### src/rtl/sine_nco.sv
// sine_nco -- numerically controlled oscillator with a quarter-wave sine table.
//
// A phase accumulator advances by the active tuning word on every sample_en
// strobe. The top ADDR_W phase bits address a quarter-wave table. Quadrant
// symmetry rebuilds the full-cycle sine. Square, saw and triangle waves come
// straight from the phase. Output samples are offset binary, DATA_W bits wide.
//
// Ports
//   clock      single clock, every register updates on posedge
//   reset      synchronous, active-high
//   sample_en  one-cycle strobe, requests one output sample (may be held high)
//   tw_in      tuning word (phase increment, unsigned, modulo 2^PHASE_W)
//   tw_load    capture tw_in as the pending tuning word
//   phase_clr  force the phase accumulator to 0
//   wave_sel   0 sine, 1 square, 2 saw, 3 triangle (sampled with sample_en)
//   amp        8-bit output gain, present only with SINE_NCO_AMP_EN
//   sine       registered output sample
//   out_valid  one-cycle pulse whenever sine updates
//
// Optional build macro SINE_NCO_AMP_EN adds the amp input and one scaling
// stage, so latency is 4 instead of 3.
//
// The quarter-wave table T[i] = round(M*sin(pi/2*i/Q)) is computed at
// elaboration. ROM_FILE names the equivalent hex table image and is kept
// for parameter compatibility with existing instantiations.
module sine_nco #(
   parameter int PHASE_W  = 24,
   parameter int ADDR_W   = 8,
   parameter int DATA_W   = 16,
   parameter     ROM_FILE = "sine_quarter.hex"
) (
   input  logic              clock,
   input  logic              reset,
   input  logic              sample_en,
   input  logic [PHASE_W-1:0] tw_in,
   input  logic              tw_load,
   input  logic              phase_clr,
   input  logic [1:0]        wave_sel,
`ifdef SINE_NCO_AMP_EN
   input  logic [7:0]        amp,
`endif
   output logic [DATA_W-1:0] sine,
   output logic              out_valid
);

   localparam int Q    = 1 << (ADDR_W-2);
   localparam int K_W  = ADDR_W-2;
   localparam int I_W  = ADDR_W-1;
   // Phase bits carried into S1: enough for the table address and for the
   // DATA_W+1 bits the triangle wave needs.
   localparam int SL_W = (DATA_W+1 > ADDR_W) ? DATA_W+1 : ADDR_W;
`ifdef SINE_NCO_AMP_EN
   localparam int LAT  = 4;
`else
   localparam int LAT  = 3;
`endif
   localparam logic [DATA_W-1:0] M_D = {1'b0, {(DATA_W-1){1'b1}}};
   localparam logic [I_W-1:0]    Q_I = {1'b1, {K_W{1'b0}}};

   if (PHASE_W < DATA_W+1 || PHASE_W < ADDR_W || ADDR_W < 3 || ROM_FILE == "") begin : g_bad_cfg
      $error("sine_nco: illegal parameter combination");
   end

   // Table image, built with a fixed-point (2^-56) Taylor series of sin.
   // The precision is far finer than one output LSB, so rounding matches
   // round(M*sin(x)).
   function automatic logic [(Q+1)*DATA_W-1:0] build_rom();
      logic [(Q+1)*DATA_W-1:0] img;
      logic signed [127:0] half_pi, x, term, acc, v, ii, qq, den, m_w, rnd;
      half_pi = 128'sd113187804032455044;
      m_w     = (128'sd1 <<< (DATA_W-1)) - 128'sd1;
      rnd     = 128'sd1 <<< 55;
      qq      = 128'(Q);
      img     = '0;
      for (int i = 0; i <= Q; i++) begin
         ii   = 128'(i);
         x    = (half_pi * ii) / qq;
         acc  = x;
         term = x;
         for (int n = 1; n <= 12; n++) begin
            den  = 128'(2*n*(2*n+1));
            term = (term * x) >>> 56;
            term = (term * x) >>> 56;
            term = -term / den;
            acc  = acc + term;
         end
         v = (acc * m_w + rnd) >>> 56;
         img[i*DATA_W +: DATA_W] = v[DATA_W-1:0];
      end
      return img;
   endfunction

   localparam logic [(Q+1)*DATA_W-1:0] ROM = build_rom();

   // state
   logic [PHASE_W-1:0] phase_q, phase_d;
   logic [PHASE_W-1:0] tw_active_q, tw_active_d;
   logic [PHASE_W-1:0] tw_pending_q, tw_pending_d;
   logic               pend_q, pend_d;
   logic [LAT-1:0]     vld_q, vld_d;
   logic [SL_W-1:0]    s1_phase_q, s1_phase_d;
   logic [1:0]         s1_wave_q, s1_wave_d;
   logic [DATA_W-1:0]  s2_rom_q, s2_rom_d;
   logic               s2_neg_q, s2_neg_d;
   logic               s2_is_sine_q, s2_is_sine_d;
   logic [DATA_W-1:0]  s2_alt_q, s2_alt_d;
   logic [DATA_W-1:0]  sine_q, sine_d;
`ifdef SINE_NCO_AMP_EN
   logic [7:0]         s1_amp_q, s1_amp_d;
   logic [7:0]         s2_amp_q, s2_amp_d;
   logic [7:0]         s3_amp_q, s3_amp_d;
   logic [DATA_W-1:0]  s3_raw_q, s3_raw_d;
   logic signed [DATA_W:0]   amp_dev;
   logic signed [DATA_W+9:0] amp_prod;
   logic signed [DATA_W+9:0] amp_sh;
`endif

   // combinational temporaries
   logic [PHASE_W-1:0] tw_eff;
   logic [PHASE_W-1:0] p_used;
   logic [ADDR_W-1:0]  s1_addr;
   logic [K_W-1:0]     s1_k;
   logic [I_W-1:0]     s1_idx;
   logic [DATA_W:0]    s1_u;
   logic [DATA_W-1:0]  raw;

   always_comb begin
      // A coincident tw_load bypasses the pending register for this increment.
      tw_eff = pend_q ? tw_pending_q : tw_active_q;
      if (tw_load) tw_eff = tw_in;
      p_used = phase_clr ? '0 : phase_q;

      phase_d      = phase_q;
      tw_active_d  = tw_active_q;
      tw_pending_d = tw_pending_q;
      pend_d       = pend_q;
      if (sample_en) begin
         phase_d     = p_used + tw_eff;
         tw_active_d = tw_eff;
         pend_d      = 1'b0;
      end else begin
         if (phase_clr) phase_d = '0;
         if (tw_load) begin
            tw_pending_d = tw_in;
            pend_d       = 1'b1;
         end
      end

      vld_d      = {vld_q[LAT-2:0], sample_en};
      s1_phase_d = p_used[PHASE_W-1 -: SL_W];
      s1_wave_d  = wave_sel;

      // S2: quadrant fold. Odd quadrants read the table backwards from Q.
      s1_addr = s1_phase_q[SL_W-1 -: ADDR_W];
      s1_k    = s1_addr[K_W-1:0];
      s1_idx  = s1_addr[ADDR_W-2] ? (Q_I - {1'b0, s1_k}) : {1'b0, s1_k};
      s2_rom_d     = ROM[int'(s1_idx)*DATA_W +: DATA_W];
      s2_neg_d     = s1_addr[ADDR_W-1];
      s2_is_sine_d = (s1_wave_q == 2'd0);

      s1_u     = s1_phase_q[SL_W-1 -: DATA_W+1];
      s2_alt_d = '0;
      case (s1_wave_q)
         2'd1:    s2_alt_d = s1_u[DATA_W] ? '0 : '1;
         2'd2:    s2_alt_d = s1_u[DATA_W:1];
         2'd3:    s2_alt_d = s1_u[DATA_W] ? ~s1_u[DATA_W-1:0] : s1_u[DATA_W-1:0];
         default: s2_alt_d = '0;
      endcase

      // S3: offset-binary sample
      if (s2_is_sine_q) raw = s2_neg_q ? (M_D - s2_rom_q) : (M_D + s2_rom_q);
      else              raw = s2_alt_q;

`ifdef SINE_NCO_AMP_EN
      s1_amp_d = amp;
      s2_amp_d = s1_amp_q;
      s3_amp_d = s2_amp_q;
      s3_raw_d = raw;
      // Scale the deviation from mid-scale; the result always fits DATA_W.
      amp_dev  = $signed({1'b0, s3_raw_q}) - $signed({1'b0, M_D});
      amp_prod = amp_dev * $signed({1'b0, s3_amp_q});
      amp_sh   = amp_prod >>> 8;
      sine_d   = vld_q[LAT-2] ? (M_D + amp_sh[DATA_W-1:0]) : sine_q;
`else
      sine_d   = vld_q[LAT-2] ? raw : sine_q;
`endif
   end

   always_ff @(posedge clock) begin
      if (reset) begin
         phase_q      <= '0;
         tw_active_q  <= '0;
         tw_pending_q <= '0;
         pend_q       <= 1'b0;
         vld_q        <= '0;
         s1_phase_q   <= '0;
         s1_wave_q    <= '0;
         s2_rom_q     <= '0;
         s2_neg_q     <= 1'b0;
         s2_is_sine_q <= 1'b0;
         s2_alt_q     <= '0;
         sine_q       <= M_D;
`ifdef SINE_NCO_AMP_EN
         s1_amp_q     <= '0;
         s2_amp_q     <= '0;
         s3_amp_q     <= '0;
         s3_raw_q     <= '0;
`endif
      end else begin
         phase_q      <= phase_d;
         tw_active_q  <= tw_active_d;
         tw_pending_q <= tw_pending_d;
         pend_q       <= pend_d;
         vld_q        <= vld_d;
         s1_phase_q   <= s1_phase_d;
         s1_wave_q    <= s1_wave_d;
         s2_rom_q     <= s2_rom_d;
         s2_neg_q     <= s2_neg_d;
         s2_is_sine_q <= s2_is_sine_d;
         s2_alt_q     <= s2_alt_d;
         sine_q       <= sine_d;
`ifdef SINE_NCO_AMP_EN
         s1_amp_q     <= s1_amp_d;
         s2_amp_q     <= s2_amp_d;
         s3_amp_q     <= s3_amp_d;
         s3_raw_q     <= s3_raw_d;
`endif
      end
   end

   assign sine      = sine_q;
   assign out_valid = vld_q[LAT-1];

endmodule
### config.mk
export PLATFORM = ihp-sg13g2
export DESIGN_NAME = sine_nco
export DESIGN_NICKNAME = d
export VERILOG_FILES = /design/src/rtl/sine_nco.sv
export SDC_FILE = /design/constraint.sdc
export NUM_CORES = 1
export LEC_CHECK = 0
export ABC_AREA = 0
export BUFFER_PORTS_ARGS = -buffer_cell sg13g2_buf_2
export CAP_MARGIN = 30
export CORE_ASPECT_RATIO = 0.6
export CORE_MARGIN = 20
export CORE_UTILIZATION = 55
export DETAILED_ROUTE_END_ITERATION = 8
export PLACE_DENSITY = 0.74
export SETUP_SLACK_MARGIN = 0.3
export SYNTH_ARGS = -nofsm -noshare
export SYNTH_HDL_FRONTEND = slang
export SYNTH_SLANG_ARGS = --single-unit
### constraint.sdc
create_clock -name clock -period 3.95 [get_ports clock]
set_input_delay 0.1975 -clock clock [delete_from_list [all_inputs] [get_ports clock]]
set_output_delay 0.1975 -clock clock [all_outputs]
set_load 0.05 [all_outputs]
==> metrics.yaml, run 1 <==
die:
  tap-cell-count: 0
  coreArea_um2: 35200
  pin_count: 48
  start_util_pct: 56.5
  die-area_um2: 53500
  fp.dieW_um: 286
  die_h_um: 187
  rows: 38
run:
  maxCapViolations: 0
detailed_routing:
  ant_nets: 0
  drtPass1Iterations: 5
  wirelength_metal2_um: 20100
  detail_route.iter0.violations: 802
  wl_metal4_um: 2170
  drc: 0
  vias: 11526
  post_drt_wl_per_cell_um: 26.1
  wl_metal3_um: 24400
  vias_per_cell: 6.34
  wl_um: 47500
status:
  violations: "fanout limit"
  status: "finished, violations left"
timing:
  layout_setup_ws_ps: 715
  drv_fanout: 1
  maxSlewViolCount: 0
  max_freq_ghz: 0.309
  setup_tns_ps: 0
  worstMarginPinSlew_ps: 498
  fin_skew_ps: 10.9
  relSlewSlack_pct: 80.2
  rsz0062_at_grt: "false"
  hold_violations: 0
  fin_crit_ps: 3240
  holdWs_ps: 18.4
  finalSetupViolations: 0
  fin_crit_sh_pct: 81.9
clock_network:
  root_buffer: "buf_8"
  cts-htree-levels: 5
  clock_path_buffers: 3
  clock-sinks: 144
  cts_inserted_buffers: 49
  postCtsSetupBuffers: 0
  cts.clk_slew.worst_paths_ps: 30
  cts_tree: "done"
  clock_latency_ps: 370
min_path:
  hold_depth: 3
  holdPathEnd: "tw_pending_q[21]"
  min-delay-start: "tw_in[21]"
  holdCritPathClass: "input port to register"
place:
  place_hpwl_um: 36700
  gp_congestion: 0.578
  portBuffers: 47
  pre_cts_ws_ps: 806
final_layout:
  fin_nets: 1836
  syn_to_final_growth_pct: 16.4
  drive_above_1_share_pct: 5.99
  diodes: 0
synthesis:
  synth_top_cell_by_area: "dfrbpq_1"
  synth_ff_type: "dfrbpq_1"
  synth_area_leaders: "dfrbpq_1 (35%), a21oi_1 (9.3%), o21ai_1 (7.7%)"
  synth-seq-cells: 144
  synth.distinct_cells: 37
  yosysTopAreaCellShare_pct: 35.5
  yosys_warnings: 1
  synth_common_cells: "a21oi_1 (204), nor2_1 (204), nand2_1 (191)"
  netlist_instances: 1535
  syn_avg_cell_area_um2: 13.0
  ys_seq_area_share_pct: 35.5
  synth_area_um2: 19900
global_route:
  grt.overflow.total: 0
  grt_max_degree: 17
  grt_pass1_vias: 11576
  grtUsageTotal_pct: 11.6
  antenna_found_initial: 0
  grt_pass1_wl_um: 74700
power_and_ir_drop:
  p_leak_nw: 881
  powerDensity_nw_per_um2: 185
  vdd_drop_max_v: 0.00421
worst_setup_path:
  reg2reg_from: "pend_q"
  r2r_end: "phase_q[22]"
  reg2reg_slack_ps: 710
  cp_slowest_cell: "o21ai_1"
  crit_arrival_ps: 3480
  cp_max_fo: 8
  cp-start-kind: "register"
  r2r_cells: 16
  cp_cell_sequence: "buf_1 > buf_1 > buf_1 > mux2_1 > a21oi_1 > a221oi_1 > o21ai_1 > o21ai_1 > a21o_1 > a221oi_1 > nor2_2 > o21ai_1 > nand3b_1 > and4_1 > mux2_1 > mux2_1"
  crit_type: "register to register"
  endpoint_kind: "register"
  required_ps: 4200
  critPathMaxStageDelay_ps: 270
==> cell type report <==
| type | instances | area, µm² |
|---|---|---|
| clock buffer | 49 | 1500 |
| multi-input combinational | 1212 | 11500 |
| tie | 144 | 1050 |
| inverter | 34 | 191 |
| sequential | 144 | 7050 |
| fill | 1814 | 12100 |
| timing repair buffer | 220 | 1790 |
| clock inverter | 16 | 87.1 |
==> layer usage <==
metal | up-vias | global-route usage [%] | part of all wire, %
Metal3 | 497 | 21.8 | 51
Metal4 | 59 | 0.0639 | 4.6
Metal1 | 5765 | - | -
Metal5 | - | 0.483 | 1.6
Metal2 | 5205 | 24.2 | 42
==> power breakdown <==
group          total (mW)  internal, mW  switching, mW
clock network        1.76          1.21          0.546
registers            2.07          2.04         0.0319
logic               0.459         0.174          0.285
total                4.29          3.42          0.862
==> logic make-up after synthesis <==
| kind of cell | share of synthesized area [%] |
|---|---|
| flip-flops | 35.5 |
| buffers and inverters | 6.82 |
| XOR/XNOR | 3.65 |
| AO/OA/AOI/OAI | 23.3 |
| AND/OR/NAND/NOR | 26.6 |
| other | 0.0365 |
| multiplexers | 4.13 |
==> placed cells by master, fill, tap and decap left out, types with 24 or more instances in the layout <==
| cell type | synthesis | final |
|---|---|---|
| xnor2_1 | 41 | 41 |
| mux2_1 | 42 | 42 |
| nand2b_1 | 46 | 46 |
| inv_1 | 33 | 49 |
| nand3_1 | 27 | 27 |
| o21ai_1 | 168 | 168 |
| nor3_1 | 24 | 24 |
| tiehi | 1 | 144 |
| nor2b_1 | 61 | 61 |
| dfrbpq_1 | 144 | 144 |
| a21oi_1 | 204 | 204 |
| buf_2 | 8 | 47 |
| and2_1 | 28 | 28 |
| nand2_1 | 191 | 191 |
| buf_1 | 131 | 161 |
| buf_8 | 1 | 33 |
| a221oi_1 | 31 | 31 |
| nor2_1 | 204 | 204 |
| a22oi_1 | 50 | 50 |
==> metrics by stage <==
step	total power, mW	instance area, µm²	cells	utilization [%]
floorplan	2.41	20900	1678	-
global placement	2.51	21400	1742	60.6
detailed placement	2.52	21400	1742	60.6
CTS	4.28	23100	1815	65.5
global route	4.42	23100	1819	65.7
finish	4.29	23100	1819	65.7
==> state kept, by name, summed over array words and instances, names as in the netlist, 3 cells and up <==
name,flops
s2_rom_q,15
vld_q,3
sine,16
s2_alt_q,16
phase_q,24
tw_active_q,24
tw_pending_q,24
s1_phase_q,17
==> repair_timing <==
action | 4_1_cts | 5_1_grt
hold endpoints to repair | 8 | 4
resized for setup | 0 | 0
hold buffers | 8 | 4
==> worst max path at each step <==
stage / startpoint / to / cells past startpoint
CTS: pend_q / phase_q[22] / 16
detailed placement: pend_q / phase_q[22] / 16
global route: pend_q / phase_q[22] / 16
finish: pend_q / phase_q[22] / 16
floorplan: pend_q / phase_q[22] / 17
global placement: pend_q / phase_q[22] / 16
==> critical path: cells and delay by family, from the launching register on <==
| kind | cells | cell delay [ps] |
|---|---|---|
| buf+inv | 3 | 700 |
| mux | 3 | 540 |
| compound gates | 7 | 1210 |
| simple gates | 3 | 420 |
| flops | 1 | 250 |
No activity file was read; power rests on OpenSTA's default activity.
==> run 2, diff against run 1 <==
Clock period 3.95 ns to 3 ns, I/O delays scaled along.
==> metrics.yaml, run 2 (synthesis gave the netlist of run 1 again) <==
status:
  status: "finished, violations left"  # unchanged
  violations: "fanout limit"  # unchanged
timing:
  worstMarginPinSlew_ps: 493  # was 498 ps
  fin_crit_sh_pct: 86.5  # was 81.9%
  fin_skew_ps: 8.87  # was 10.9 ps
  fin_crit_ps: 2590  # was 3240 ps
  holdWs_ps: 108  # was 18.4 ps
  finalSetupViolations: 0  # unchanged
  setup_tns_ps: 0  # unchanged
  relSlewSlack_pct: 80.3  # was 80.2%
  hold_violations: 0  # unchanged
  maxSlewViolCount: 0  # unchanged
  drv_fanout: 1  # unchanged
  max_freq_ghz: 0.385  # was 0.309 GHz
  rsz0062_at_grt: "false"  # unchanged
place:
  place_hpwl_um: 36900  # was 36700 µm
  portBuffers: 47  # unchanged
  gp_congestion: 0.580  # was 0.578
global_route:
  grtUsageTotal_pct: 11.8  # was 11.6%
  grt_pass1_vias: 11680  # was 11576
  grt_max_degree: 17  # unchanged
  grt.overflow.total: 0  # unchanged
  antenna_found_initial: 0  # unchanged
  grt_pass1_wl_um: 75800  # was 74700 µm
worst_setup_path:
  crit_type: "register to register"  # unchanged
  crit_arrival_ps: 2850  # was 3480 ps
  cp-startpoint: "pend_q"  # unchanged
  reg2reg_slack_ps: 410  # was 710 ps
  cp-start-kind: "register"  # unchanged
  r2r_cells: 15  # was 16
  required_ps: 3250  # was 4200 ps
  reg2reg_from: "pend_q"  # unchanged
  endpoint: "phase_q[22]"  # unchanged
  r2r_end: "phase_q[22]"  # unchanged
  cp_max_fo: 8  # unchanged
  endpoint_kind: "register"  # unchanged
power_and_ir_drop:
  powerDensity_nw_per_um2: 240  # was 185 nW/µm²
  p_leak_nw: 843  # was 881 nW
  vdd_drop_max_v: 0.00664  # was 0.00421 V
detailed_routing:
  detail_route.iter0.violations: 838  # was 802
  vias_per_cell: 6.24  # was 6.34
  wl_um: 48700  # was 47500 µm
  vias: 11613  # was 11526
  drtPass1Iterations: 5  # unchanged
  drc: 0  # unchanged
  post_drt_wl_per_cell_um: 26.2  # was 26.1 µm
  ant_nets: 0  # unchanged
die:
  pin_count: 48  # unchanged
  die_h_um: 187  # unchanged
  rows: 38  # unchanged
  coreArea_um2: 35200  # unchanged
  tap-cell-count: 0  # unchanged
  start_util_pct: 56.5  # unchanged
  fp.dieW_um: 286  # unchanged
  die-area_um2: 53500  # unchanged
final_layout:
  drive_above_1_share_pct: 6.61  # was 5.99%
  syn_to_final_growth_pct: 18.9  # was 16.4%
  final_common_cell: "nor2_1"
  largestRegisters: "phase_q (24), tw_active_q (24), tw_pending_q (24)"  # unchanged
  fin_nets: 1877  # was 1836
  fill_cells: 1845  # was 1814
  final_cell_mix: "nor2_1 (204), a21oi_1 (203), nand2_1 (191), buf_1 (179), o21ai_1 (168)"  # was nor2_1 (204), a21oi_1 (204), nand2_1 (191), o21ai_1 (168), buf_1 (161)
  diodes: 0  # unchanged
clock_network:
  clock-sinks: 144  # unchanged
  root_buffer: "buf_8"  # unchanged
  clock_latency_ps: 370  # about the same
  cts-htree-levels: 5  # unchanged
  clock_path_buffers: 3  # unchanged
  cts.clk_slew.worst_paths_ps: 30  # about the same
  cts_inserted_buffers: 49  # unchanged
  cts_tree: "done"  # unchanged
run:
  maxCapViolations: 0  # unchanged
min_path:
  holdCritPathClass: "input port to register"  # unchanged
run 2: cell types whose count changed in the layout (fill, tap and decap cells not counted), sizes merged:
cell / previous run / this run
dlygate4sd3: 12 / 27
buf: 257 / 283
run 2: final cells by class:
class | count | area [µm²] | share of cell area (%)
multi-input cells | 1212 | 11500 | 48.6
inverters | 34 | 191 | 0.806
clock inverters | 16 | 87.1 | 0.368
tie cells | 144 | 1050 | 4.42
clock buffers | 49 | 1500 | 6.36
flip-flops and latches | 144 | 7060 | 29.8
repair buffers | 261 | 2260 | 9.58
run 2: repair_timing:
action,CTS,global route
hold buffers,27,0
hold endpoints to repair,26,0
pin swaps,1,16
setup buffers,3,14
setup endpoints to repair,3,8
gates resized for setup,2,9
run 2: per-stage QoR:
stage	worst slack (ps)	area (µm²)	util [%]	total power, mW	std cells
after floorplan	719	20900	-	3.17	1678
after global placement	281	21400	60.8	3.31	1751
after detailed placement	118	21400	60.8	3.33	1751
after CTS	301	23500	66.7	5.67	1846
after global routing	258	23600	67.1	5.85	1860
final	405	23600	67.1	5.68	1860
run 2: worst min-delay path by stage:
stage	startpoint	to	slack (ps)	cells after the start
after floorplan	wave_sel[0]	s1_wave_q[0]	240	1
after global placement	phase_q[19]	s1_phase_q[12]	270	1
after detailed placement	phase_q[19]	s1_phase_q[12]	270	1
after CTS	sample_en	vld_q[0]	100	3
after global routing	reset	tw_pending_q[5]	140	3
final	reset	phase_q[20]	110	3
run 2: worst max-delay path: stages (launching register included):
cell and delay [ps]:
dfrbpq_2 210, buf_8 100, mux2_1 140, mux2_2 140, nand4_1 220, a221oi_1 200, buf_2 140, o21ai_1 80
o21ai_1 190, a221oi_1 180, o21ai_1 180, o21ai_1 140, nand3b_1 70, and4_1 170, mux2_1 180, mux2_1 140
run 2: power breakdown:
part | internal [mW] | switching (mW)
logic | 0.246 | 0.383
registers | 2.68 | 0.0430
clock network | 1.60 | 0.729
total | 4.53 | 1.16
run 2: routing by layer:
| metal | routed length, µm | global-route usage [%] | share of wire, % |
|---|---|---|---|
| Metal2 | 21000 | 24.2 | 43 |
| Metal3 | 24900 | 22.4 | 51 |
| Metal4 | 2120 | 0.144 | 4.3 |
| Metal5 | 783 | 0.599 | 1.6 |
